[src/rtl/display_pkg.sv]
// Shared types and helpers for the multiplexed 7-segment scan controller.
package display_pkg;

  typedef enum logic {
    ST_GUARD = 1'b0,
    ST_DRIVE = 1'b1
  } state_t;

  localparam logic [6:0] SEG_OFF = 7'b1111111;
  localparam int MAX_DIG = 8;

  // Bit k set when digit k is a leading zero to blank; digit 0 is always shown.
  function automatic logic [MAX_DIG-1:0] lz_mask(input logic [4*MAX_DIG-1:0] value,
                                                 input logic blank_zeros,
                                                 input int ndig);
    logic all_zero;
    lz_mask  = '0;
    all_zero = 1'b1;
    for (int k = MAX_DIG - 1; k >= 1; k--) begin
      if (k < ndig) begin
        all_zero   = all_zero && (value[4*k +: 4] == 4'h0);
        lz_mask[k] = blank_zeros && all_zero;
      end
    end
  endfunction

endpackage

[src/rtl/display.sv]
// Hex nibble to active-low 7-segment pattern, bit order {g,f,e,d,c,b,a}.
module display (
  input  logic [3:0] i_hex,
  output logic [6:0] o_seg
);

  always_comb begin
    o_seg = 7'b1111111;
    case (i_hex)
      4'h0: o_seg = 7'b1000000;
      4'h1: o_seg = 7'b1111001;
      4'h2: o_seg = 7'b0100100;
      4'h3: o_seg = 7'b0110000;
      4'h4: o_seg = 7'b0011001;
      4'h5: o_seg = 7'b0010010;
      4'h6: o_seg = 7'b0000010;
      4'h7: o_seg = 7'b1111000;
      4'h8: o_seg = 7'b0000000;
      4'h9: o_seg = 7'b0010000;
      4'hA: o_seg = 7'b0001000;
      4'hB: o_seg = 7'b0000011;
      4'hC: o_seg = 7'b1000110;
      4'hD: o_seg = 7'b0100001;
      4'hE: o_seg = 7'b0000110;
      4'hF: o_seg = 7'b0001110;
      default: o_seg = 7'b1111111;
    endcase
  end

endmodule

[src/rtl/display_scan.sv]
// Scan controller: guard slot then drive slot per digit, with tear-free value
// commits at frame boundaries and optional leading-zero blanking.
module display_scan
  import display_pkg::*;
#(
  parameter int NDIG        = 4,
  parameter int REFRESH_DIV = 50000,
  parameter int GUARD       = 16
) (
  input  logic                clock,
  input  logic                reset,
  input  logic [4*NDIG-1:0]   valor,
  input  logic                load,
  input  logic                blank_zeros,
  output logic [NDIG-1:0]     an,
  output logic [6:0]          seg,
  output logic                pend,
  output logic                frame_done,
  output logic                dbg_state
);

  localparam int CNT_MAX = (GUARD > REFRESH_DIV) ? GUARD : REFRESH_DIV;
  localparam int CW      = (CNT_MAX > 1) ? $clog2(CNT_MAX) : 1;
  localparam int IW      = (NDIG > 1) ? $clog2(NDIG) : 1;

  localparam logic [CW-1:0] GUARD_LAST = CW'(GUARD - 1);
  localparam logic [CW-1:0] DRIVE_LAST = CW'(REFRESH_DIV - 1);
  localparam logic [CW-1:0] DRIVE_PRE  = CW'(REFRESH_DIV - 2);
  localparam logic [IW-1:0] IDX_LAST   = IW'(NDIG - 1);

  state_t              r_state;
  logic [CW-1:0]       r_cnt;
  logic [IW-1:0]       r_idx;
  logic [4*NDIG-1:0]   r_shadow;
  logic [4*NDIG-1:0]   r_shown;

  logic [3:0]          w_nib;
  logic [6:0]          w_dec;
  logic [MAX_DIG-1:0]  w_mask_full;
  logic [NDIG-1:0]     w_mask;
  logic [6:0]          w_seg_drv;
  logic [NDIG-1:0]     w_an_drv;
  logic                w_wrap;

  // idx and shown only change on DRIVE->GUARD, so the decode of the current
  // digit is valid for whatever is registered into seg while entering or
  // staying in DRIVE; seg and an therefore switch on the same edge.
  assign w_nib       = r_shown[{r_idx, 2'b00} +: 4];
  assign w_mask_full = lz_mask(32'(r_shown), blank_zeros, NDIG);
  assign w_mask      = w_mask_full[NDIG-1:0];
  assign w_seg_drv   = w_mask[r_idx] ? SEG_OFF : w_dec;
  assign w_an_drv    = ~(NDIG'(1) << r_idx);
  assign w_wrap      = (r_state == ST_DRIVE) && (r_cnt == DRIVE_LAST) && (r_idx == IDX_LAST);
  assign dbg_state   = r_state;

  display u_display (
    .i_hex (w_nib),
    .o_seg (w_dec)
  );

  always_ff @(posedge clock or posedge reset) begin
    if (reset) begin
      r_state    <= ST_GUARD;
      r_cnt      <= '0;
      r_idx      <= '0;
      r_shadow   <= '0;
      r_shown    <= '0;
      an         <= '1;
      seg        <= SEG_OFF;
      pend       <= 1'b0;
      frame_done <= 1'b0;
    end else begin
      // Registered one cycle early so the pulse coincides with the commit cycle.
      frame_done <= (r_state == ST_DRIVE) && (r_idx == IDX_LAST) && (r_cnt == DRIVE_PRE);

      case (r_state)
        ST_GUARD: begin
          if (r_cnt == GUARD_LAST) begin
            r_state <= ST_DRIVE;
            r_cnt   <= '0;
            an      <= w_an_drv;
            seg     <= w_seg_drv;
          end else begin
            r_cnt   <= r_cnt + 1'b1;
            an      <= '1;
            seg     <= SEG_OFF;
          end
        end
        ST_DRIVE: begin
          if (r_cnt == DRIVE_LAST) begin
            r_state <= ST_GUARD;
            r_cnt   <= '0;
            r_idx   <= (r_idx == IDX_LAST) ? '0 : r_idx + 1'b1;
            an      <= '1;
            seg     <= SEG_OFF;
          end else begin
            r_cnt   <= r_cnt + 1'b1;
            an      <= w_an_drv;
            seg     <= w_seg_drv;
          end
        end
        default: begin
          r_state <= ST_GUARD;
          r_cnt   <= '0;
          an      <= '1;
          seg     <= SEG_OFF;
        end
      endcase

      // A load landing on the commit cycle bypasses the shadow entirely.
      if (w_wrap && load) begin
        r_shown <= valor;
        pend    <= 1'b0;
      end else if (w_wrap && pend) begin
        r_shown <= r_shadow;
        pend    <= 1'b0;
      end else if (load) begin
        r_shadow <= valor;
        pend     <= 1'b1;
      end
    end
  end

endmodule

[config.mk]
export PLATFORM = ihp-sg13g2
export DESIGN_NAME = display_scan
export DESIGN_NICKNAME = d
export VERILOG_FILES = /design/src/rtl/display_pkg.sv /design/src/rtl/display.sv /design/src/rtl/display_scan.sv
export SDC_FILE = /design/constraint.sdc
export NUM_CORES = 1
export LEC_CHECK = 0
export ABC_CLOCK_PERIOD_IN_PS = 2140
export BUFFER_PORTS_ARGS = -buffer_cell sg13g2_buf_4
export CORE_MARGIN = 20
export CORE_UTILIZATION = 40
export DETAILED_ROUTE_END_ITERATION = 16
export GPL_TIMING_DRIVEN = 0
export PLACE_DENSITY = 0.69
export REMOVE_ABC_BUFFERS = 1
export SLEW_MARGIN = 40
export SYNTH_ARGS = -nofsm -noshare
export SYNTH_HDL_FRONTEND = slang
export SYNTH_SLANG_ARGS = --single-unit
[constraint.sdc]
create_clock -name clock -period 2.14 [get_ports clock]
set_input_delay 0.107 -clock clock [delete_from_list [all_inputs] [get_ports clock]]
set_output_delay 0.107 -clock clock [all_outputs]
set_load 0.005 [all_outputs]
==> results of run 1 <==
-- layer usage --
layer	vias up	GRT usage, %	share of wire [%]
Metal3	37	8.79	44
Metal4	0	0	2.7
Metal5	-	0	0
Metal2	1023	13.2	53
Metal1	1249	-	-
-- tightest hold or removal path, cell delays in order --
cell and delay (ps):
buf_4 70, nand2b_1 60, o21ai_1 50, a22oi_1 50
-- worst paths after layout --
kind                                end
setup / recovery           r_shadow[15]
max in group asynchronous   r_shown[14]
hold reg to reg                   an[0]
setup reg to reg           r_shadow[15]
min in group asynchronous     r_cnt[14]
hold / removal               r_shown[6]
-- logic make-up after synthesis --
| logic type | after synthesis | synth area share [%] |
|---|---|---|
| AND/OR/NAND/NOR | 111 | 18.2 |
| flip-flops | 64 | 56.2 |
| AO/OA/AOI/OAI | 40 | 7.37 |
| XOR/XNOR | 16 | 4.16 |
| buffers and inverters | 47 | 5.82 |
| multiplexers | 21 | 8.26 |
-- power groups by stage --
| stage | Sequential (µW) | Clock (µW) | Combinational, µW |
|---|---|---|---|
| after CTS | 1590 | 894 | 110 |
| after global routing | 1590 | 938 | 118 |
| after detailed placement | 1600 | 0 | 90.7 |
| after floorplan | 1600 | 0 | 49.0 |
| final | 1590 | 874 | 108 |
| after global placement | 1600 | 0 | 81.9 |
-- flip-flops by register name (all words and copies together) (netlist names) --
name / flops
pend: 1
frame_done: 1
r_shadow: 16
r_idx: 2
r_cnt: 16
r_shown: 16
seg: 7
an: 4
dbg_state: 1
-- layout make-up --
type / instances / area (µm²) / share of cell area [%]
Sequential cell: 64 / 3140 / 46.3
Inverter: 33 / 180 / 2.65
Clock buffer: 17 / 392 / 5.79
Timing Repair Buffer: 77 / 943 / 13.9
Multi-Input combinational cell: 188 / 2120 / 31.3
-- through the flow --
| step | instances | cell area, µm² | utilization (%) | hold slack, ps |
|---|---|---|---|---|
| finish | 379 | 6770 | 50.8 | 36.8 |
| global route | 379 | 6770 | 50.8 | 35.0 |
| CTS | 379 | 6770 | 50.8 | 28.1 |
| detailed placement | 346 | 6120 | 45.9 | 270 |
| global placement | 318 | 5920 | 44.4 | 285 |
| floorplan | 285 | 5440 | - | 234 |
-- cell usage in the layout (no fill, tap or decap), types with 2 or more instances in the layout --
master,n
dlygate4sd3_1,16
mux2_1,17
buf_1,28
and2_1,7
dfrbpq_1,64
nand3_1,18
xnor2_1,12
nor2_1,16
a21o_1,2
a21oi_1,3
nand2b_1,20
inv_1,33
and3_1,2
buf_4,34
nor2b_1,4
o21ai_1,16
nand4_1,5
nand2_1,14
nor4_1,8
or2_1,2
nor3_1,10
mux4_1,4
a22oi_1,17
buf_8,16
xor2_1,4
a221oi_1,2
-- repair_timing --
action,in CTS,in global routing
hold buffers,16,0
endpoints found under the setup margin,0,0
endpoints found under the hold margin,21,0
==> flow_metrics.env, run 1 <==
export IMPL_yosys_area_top_type_share_pct=56.2
export IMPL_htreeDepth=4
export IMPL_metal4_length_um=250
export IMPL_dpl_worst_slack_ps=289
export IMPL_grt_ovfl_total=0
export IMPL_switching_share_pct=14.2
export IMPL_synth_cell_area_mm2=0.00558
export IMPL_yosys_top_cells_area="dfrbpq_1 (56%), mux2_1 (5.5%), a22oi_1 (3.3%), nand2b_1 (3.3%), inv_1 (3.2%)"
export IMPL_rows=30
export IMPL_rsz0062_at_grt="false"
export IMPL_dp_hpwl_um=7020
export IMPL_worstPathArrival_ps=2080
export IMPL_cts_root_buf="buf_4"
export IMPL_synth_seq_area_share_pct=56.2
export IMPL_cp_start_kind="flip-flop"
export IMPL_layout_nets=401
export IMPL_power_frac_clock_pct=34.0
export IMPL_wirelength_um=9290
export IMPL_grt_first_pass_wirelength_um=14900
export IMPL_cts_resized=0
export IMPL_whs_path_depth=4
export IMPL_synth_top_area_cell="dfrbpq_1"
export IMPL_io_pins=34
export IMPL_combPwrFrac_pct=4.2
export IMPL_drive_gt1_share_pct=14.0
export IMPL_nFillCells=739
export IMPL_reg2reg_slack_ps=270
export IMPL_synth_common_cells="dfrbpq_1 (64), inv_1 (33), nand2b_1 (20), nand3_1 (18)"
export IMPL_period_needed_ps=1870
export IMPL_cp_startpoint="r_cnt[6]"
export IMPL_clkLatencyLatePin_ps=330
export IMPL_route_vias_total=2309
export IMPL_synth_ff_type="dfrbpq_1"
export IMPL_cts_tree="built"
export IMPL_wire_per_inst_um=24.5
export IMPL_clock_sinks=64
export IMPL_slew_headroom_pct=87.3
export IMPL_pwr_density_cell_mw_per_mm2=379
export IMPL_clkSlewWorstSetupHoldPaths_ps=30
export IMPL_areaGrowthSynthToFinish_pct=21.3
export IMPL_finalSetupViolCount=0
export IMPL_p_total_uw=2570
export IMPL_drt_iter0_markers=181
export IMPL_cp_cell_sequence="and3_1, nand4_1, nor3_2, buf_1, buf_1, nand2b_1, buf_1, mux2_1"
export IMPL_internal_power_uw=2200
export IMPL_dr_wl_metal3_um=4090
export IMPL_r2r_cells=8
export IMPL_start_util_pct=41.9
export IMPL_synthMostInstantiatedCell="dfrbpq_1"
export IMPL_hold_viol=0
export IMPL_die_h_um=158
export IMPL_setup_ws_ps=271
export IMPL_cp_slowest_stage_delay_ps=250
export IMPL_max_freq_mhz=535
export IMPL_cts_buffers=17
export IMPL_first_pass_iters=4
export IMPL_switching_power_uw=366
export IMPL_crit_path_max_fanout=8
export IMPL_num_antenna_cells=0
export IMPL_hold_path_class="in -> reg"
export IMPL_fin_skew_ps=6.16
export IMPL_syn_inst=299
export IMPL_place_gp_congestion=0.498
export IMPL_seqPwrFrac_pct=61.8
export IMPL_clock_path_buffers=2
export IMPL_grt_pass1_vias=2466
export IMPL_dieWidth_um=158
export IMPL_ir_drop_uv=8830
export IMPL_synth_cell_types=31
export IMPL_reg2reg_from="r_cnt[6]"
export IMPL_finalMaxSlewViolations=0
export IMPL_drv_fanout=1
export IMPL_critPathCaptureType="flip-flop"
export IMPL_nWellTaps=0
export IMPL_ys_warn_count=1
export IMPL_grt_use_total_pct=5.38
export IMPL_cp_depth=8
export IMPL_cpMostUsedCell="buf_1"
export IMPL_avgSynthCellArea_um2=18.7
export IMPL_path_class="reg -> reg"
export IMPL_violations="fanout limit"
export IMPL_ys_ff_latch=64
export IMPL_dieArea_mm2=0.0250
export IMPL_io_buffers=33
export IMPL_fin_crit_sh_pct=87.3
export IMPL_critPathBufInv=3
export IMPL_antenna_found_initial=0
export IMPL_fp_coreArea_mm2=0.0133
export IMPL_grt_max_degree=17
export IMPL_drt_vias_per_instance=6.09
export IMPL_drcViolationCount=0
export IMPL_crit_path_top_delay_cell="nand4_1"
export IMPL_required_ps=2350
export IMPL_p_leak_uw=0.457
export IMPL_setup_tns_ps=0
export IMPL_cpLargestDelayFamily="simple AND/OR/NAND/NOR gates"
export IMPL_cts_setup_buffers=0
export IMPL_hp_start="load"
export IMPL_worst_slew_pin_transition_ps=319
export IMPL_outcome="complete, but fails checks"
export IMPL_metal2_length_um=4950
export IMPL_antenna_left=0
export IMPL_maxCapViolCount=0
Power figures use the tool's default switching activity.
==> inputs of run 2 (changes only) <==
==> constraint.sdc (replaced) <==
create_clock -name clock -period 2.14 [get_ports clock]
set_input_delay 0.428 -clock clock [delete_from_list [all_inputs] [get_ports clock]]
set_output_delay 0.428 -clock clock [all_outputs]
set_load 0.005 [all_outputs]
==> run 2 against run 1 <==
  * The flow still finishes with violations (fanout limit)
  * Flip-flop and latch count is the same
  * Die area is the same
  * Register-to-register slack is essentially flat
  * Sequential share of layout area grew 1.9 points
  * Clock-buffer cell count is the same
  * Setup slack gained 1.6 ps
  * Wire length shrank 1.2%
  * Core utilization shrank 2.0 points
  * Final area shrank 3.9%
  * Final cell count shrank 4.2%
  * Power shrank 0.69%
  * Critical path depth is the same
  * Largest power group unchanged
  * Highest routed layer unchanged
==> flow_metrics.env, run 2 (synthesis gave the netlist of run 1 again) <==
export IMPL_period_needed_ps=1870
export IMPL_outcome="complete, but fails checks"
export IMPL_maxCapViolCount=0
export IMPL_crit_path_top_delay_cell="nand4_1"
export IMPL_drv_fanout=1
export IMPL_p_total_uw=2550
export IMPL_grt_max_degree=17
export IMPL_num_antenna_cells=0
export IMPL_fin_util_pct=48.8
export IMPL_wire_per_inst_um=25.3
export IMPL_cpMostUsedCell="buf_1"
export IMPL_switching_power_uw=364
export IMPL_dpl_worst_slack_ps=289
export IMPL_nWellTaps=0
export IMPL_place_gp_congestion=0.498
export IMPL_max_freq_mhz=536
export IMPL_drt_iter0_markers=175
export IMPL_setup_ws_ps=273
export IMPL_hold_path_class="reg -> reg"
export IMPL_die_h_um=158
export IMPL_dieWidth_um=158
export IMPL_cp_cell_sequence="and3_1, nand4_1, nor3_2, buf_1, buf_1, nand2b_1, buf_1, mux2_1"
export IMPL_power_frac_clock_pct=34.3
export IMPL_slew_headroom_pct=87.3
export IMPL_most_common_layout_cells="dfrbpq_1 (64), buf_4 (34), inv_1 (33)"
export IMPL_rsz0062_at_grt="false"
export IMPL_p_leak_uw=0.466
export IMPL_cts_buffers=17
export IMPL_hold_viol=0
export IMPL_cts_resized=0
export IMPL_fp_coreArea_mm2=0.0133
export IMPL_first_pass_iters=4
export IMPL_ir_drop_uv=8800
export IMPL_seqPwrFrac_pct=62.2
export IMPL_route_vias_total=2255
export IMPL_clock_path_buffers=2
export IMPL_finalSetupViolCount=0
export IMPL_grt_pass1_vias=2403
export IMPL_violations="fanout limit"
export IMPL_clkSlewWorstSetupHoldPaths_ps=30
export IMPL_htreeDepth=4
export IMPL_io_pins=34
export IMPL_worst_slew_pin_transition_ps=320
export IMPL_clkLatencyLatePin_ps=330
export IMPL_antenna_left=0
export IMPL_combPwrFrac_pct=3.5
export IMPL_cts_tree="built"
export IMPL_clock_sinks=64
export IMPL_setup_tns_ps=0
export IMPL_antenna_found_initial=0
export IMPL_cts_root_buf="buf_4"
export IMPL_dieArea_mm2=0.0250
export IMPL_r2r_cells=8
export IMPL_switching_share_pct=14.3
export IMPL_rows=30
export IMPL_required_ps=2350
export IMPL_io_buffers=33
export IMPL_path_class="reg -> reg"
export IMPL_drt_vias_per_instance=6.21
export IMPL_grt_ovfl_total=0
export IMPL_layout_nets=385
export IMPL_areaGrowthSynthToFinish_pct=16.6
export IMPL_finalMaxSlewViolations=0
export IMPL_cp_slowest_stage_delay_ps=250
export IMPL_internal_power_uw=2190
export IMPL_drive_gt1_share_pct=14.6
export IMPL_hold_buffers=0
export IMPL_whs_path_depth=1
export IMPL_fin_skew_ps=6.18
export IMPL_start_util_pct=41.9
export IMPL_grt_use_total_pct=5.34
export IMPL_fin_crit_sh_pct=87.2
export IMPL_final_common_cell="dfrbpq_1"
export IMPL_worstPathArrival_ps=2080
export IMPL_critPathCaptureType="flip-flop"
export IMPL_dp_hpwl_um=7020
export IMPL_pwr_density_cell_mw_per_mm2=392
export IMPL_cp_start_kind="flip-flop"
export IMPL_drcViolationCount=0
export IMPL_cts_setup_buffers=0
export IMPL_top_regs="r_cnt x16, r_shadow x16, r_shown x16"
export IMPL_wirelength_um=9180
export IMPL_reg2reg_slack_ps=270
export IMPL_crit_path_max_fanout=8
export IMPL_grt_first_pass_wirelength_um=14700
==> run 2: cell types whose count changed in the layout (fill, tap and decap cells not counted) <==
cell / change
dlygate4sd3_1: -16
==> run 2: final timing paths <==
kind / to / start
max: r_shadow[0] / r_cnt[6]
min: an[0] / r_idx[1]
max reg2reg: r_shadow[0] / r_cnt[6]
min reg2reg: an[0] / r_idx[1]
max in group asynchronous: r_shown[14] / reset
min in group asynchronous: r_cnt[14] / reset
==> run 2: critical path, delay by kind of cell (launching register included) <==
family	cells	cell delay, ps
simple gates	4	700
mux	1	220
flops	1	240
buf+inv	3	600
==> run 2: final cells by class <==
type | count | area, µm²
fill | 763 | 6820
sequential | 64 | 3140
multi-input combinational | 188 | 2120
timing repair buffer | 61 | 682
clock buffer | 17 | 392
inverter | 33 | 180
==> run 2: power groups by stage <==
stage | sequential, µW | clock, µW | combinational, µW
6_report | 1590 | 875 | 89.8
5_1_grt | 1590 | 938 | 98.7
4_1_cts | 1590 | 894 | 91.3
3_5_place_dp | 1600 | 0 | 90.7
3_3_place_gp | 1600 | 0 | 81.9
2_1_floorplan | 1600 | 0 | 49.0
==> run 2: per-layer routing <==
| metal | vias to the layer above | global-route usage, % | routed length, µm |
|---|---|---|---|
| Metal5 | - | 0 | 0 |
| Metal4 | 0 | 0 | 231 |
| Metal3 | 36 | 8.85 | 4130 |
| Metal2 | 1002 | 12.9 | 4820 |
| Metal1 | 1217 | - | - |
==> run 2: through the flow <==
step / cell area [µm²] / cells / hold slack, ps
after floorplan: 5440 / 285 / 270
after global placement: 5920 / 318 / 285
after global routing: 6510 / 363 / 262
after detailed placement: 6120 / 346 / 270
after CTS: 6510 / 363 / 277
final: 6510 / 363 / 282
==> inputs of run 3 (changes only) <==
--- a/config.mk
+++ b/config.mk
@@ -9,6 +9,7 @@
 export BUFFER_PORTS_ARGS = -buffer_cell sg13g2_buf_4
 export CORE_MARGIN = 20
 export CORE_UTILIZATION = 40
+export CTS_BUF_LIST = sg13g2_buf_16
 export DETAILED_ROUTE_END_ITERATION = 16
 export GPL_TIMING_DRIVEN = 0
 export PLACE_DENSITY = 0.69
==> run 3 against run 2 <==
  * Fmax grew 0.72%
  * Clock-buffer cell count is the same
  * The flow still finishes with violations (fanout limit)
  * Register-to-register slack is essentially flat
  * Final area grew 5.8%
  * First-iteration DRC count shrank 15%
  * Sequential share of layout area shrank 2.6 points
  * Die area is the same
  * Flip-flop and latch count is the same
  * Setup slack gained 13 ps
  * Final cell count is the same
  * Non-clock buffer count is the same
  * Critical endpoint unchanged
  * Wire length grew 0.83%
  * Critical path type unchanged
==> flow_metrics.env, run 3 (synthesis gave the netlist of run 1 again) <==
export IMPL_outcome="complete, but fails checks"
export IMPL_violations="fanout limit"
export IMPL_fin_util_pct=51.7
export IMPL_cts_root_buf="buf_16"
export IMPL_drt_iter0_markers=149
export IMPL_r2r_cells=8
export IMPL_reg2reg_to="r_shadow[0]"
export IMPL_worstPathArrival_ps=1940
export IMPL_clock_sinks=64
export IMPL_drcViolationCount=0
export IMPL_antenna_found_initial=0
export IMPL_hold_buffers=0
export IMPL_required_ps=2230
export IMPL_dieWidth_um=158
export IMPL_crit_path_max_fanout=8
export IMPL_place_gp_congestion=0.498
export IMPL_fin_crit_sh_pct=86.6
export IMPL_start_util_pct=41.9
export IMPL_cts_tree="built"
export IMPL_clock_path_buffers=2
export IMPL_period_needed_ps=1850
export IMPL_htreeDepth=4
export IMPL_worst_slew_pin_transition_ps=315
export IMPL_cp_start_kind="flip-flop"
export IMPL_reg2reg_slack_ps=290
export IMPL_cts_setup_buffers=0
export IMPL_hold_end="an[0]"
export IMPL_hold_viol=0
export IMPL_finalMaxSlewViolations=0
export IMPL_fp_coreArea_mm2=0.0133
export IMPL_wirelength_um=9260
export IMPL_areaGrowthSynthToFinish_pct=23.4
export IMPL_hold_path_class="reg -> reg"
export IMPL_grt_use_total_pct=5.35
export IMPL_grt_first_pass_wirelength_um=14700
export IMPL_antenna_left=0
export IMPL_io_buffers=33
export IMPL_die_h_um=158
export IMPL_io_pins=34
export IMPL_whs_ps=275
export IMPL_clkSlewWorstSetupHoldPaths_ps=20
export IMPL_final_common_cell="dfrbpq_1"
export IMPL_dieArea_mm2=0.0250
export IMPL_maxCapViolCount=0
export IMPL_dp_hpwl_um=7020
export IMPL_slew_headroom_pct=87.4
export IMPL_clkLatencyLatePin_ps=210
export IMPL_layout_nets=385
export IMPL_reg2reg_from="r_cnt[6]"
export IMPL_setup_tns_ps=0
export IMPL_num_antenna_cells=0
export IMPL_p_leak_uw=0.456
export IMPL_most_common_layout_cells="dfrbpq_1 (64), inv_1 (33), buf_4 (33)"
export IMPL_fin_skew_ps=9.85
export IMPL_path_class="reg -> reg"
export IMPL_critPathCaptureType="flip-flop"
export IMPL_grt_ovfl_total=0
export IMPL_drt_vias_per_instance=6.21
export IMPL_wire_per_inst_um=25.5
export IMPL_nWellTaps=0
export IMPL_route_vias_total=2256
export IMPL_grt_max_degree=17
export IMPL_max_freq_mhz=540
export IMPL_drive_gt1_share_pct=14.6
export IMPL_whs_path_depth=1
export IMPL_top_regs="r_cnt x16, r_shadow x16, r_shown x16"
export IMPL_cts_buffers=17
export IMPL_finalSetupViolCount=0
export IMPL_cts_resized=0
export IMPL_rows=30
export IMPL_ir_drop_uv=4170
export IMPL_hp_start="r_idx[1]"
export IMPL_grt_pass1_vias=2400
export IMPL_rsz0062_at_grt="false"
export IMPL_drv_fanout=1
export IMPL_first_pass_iters=4
export IMPL_pwr_density_cell_mw_per_mm2=469
-- run 3: area by class of cell --
| cell class | count | area, µm² |
|---|---|---|
| timing repair buffer | 61 | 682 |
| multi-input combinational | 188 | 2120 |
| clock buffer | 17 | 771 |
| fill | 727 | 6440 |
| inverter | 33 | 180 |
| sequential | 64 | 3140 |
-- run 3: stage by stage --
step	power, µW	instance area, µm²	std cells	worst slack [ps]
after floorplan	1650	5440	285	299
after global placement	1690	5920	318	-120
after detailed placement	1690	6120	346	289
after CTS	3250	6890	363	278
after global routing	3300	6890	363	81.3
final	3230	6890	363	287
-- run 3: how the worst max path moves through the flow --
stage                         start      endpoint  slack (ps)  cells past startpoint
after detailed placement   r_cnt[6]   r_shadow[0]         290                      8
after floorplan            r_cnt[6]   r_shadow[0]         300                      5
after CTS                  r_cnt[6]  r_shadow[12]         280                      8
after global placement     r_cnt[6]   r_shadow[7]        -120                      5
after global routing      r_cnt[11]  r_shadow[15]          80                      8
final                      r_cnt[6]   r_shadow[0]         290                      8
-- run 3: layer usage --
layer / share of wire (%) / track usage, % / up-vias / wire, µm
Metal5: 0 / 0 / - / 0
Metal4: 2.0 / 0 / 0 / 181
Metal3: 45 / 8.86 / 33 / 4140
Metal2: 53 / 13.0 / 1011 / 4930
Metal1: - / - / 1212 / -
-- run 3: critical path, stage by stage, from the launching register on --
cell and delay [ps]:
dfrbpq_1 240, and3_1 180, nand4_1 250, nor3_2 140, buf_1 160, buf_1 180, nand2b_1 130, buf_1 250
mux2_1 220
-- run 3: power by group --
group          internal, µW  switching, µW  total (µW)
clock                  1140            410        1550
sequential             1580           9.66        1590
combinational          48.0           41.7        89.8
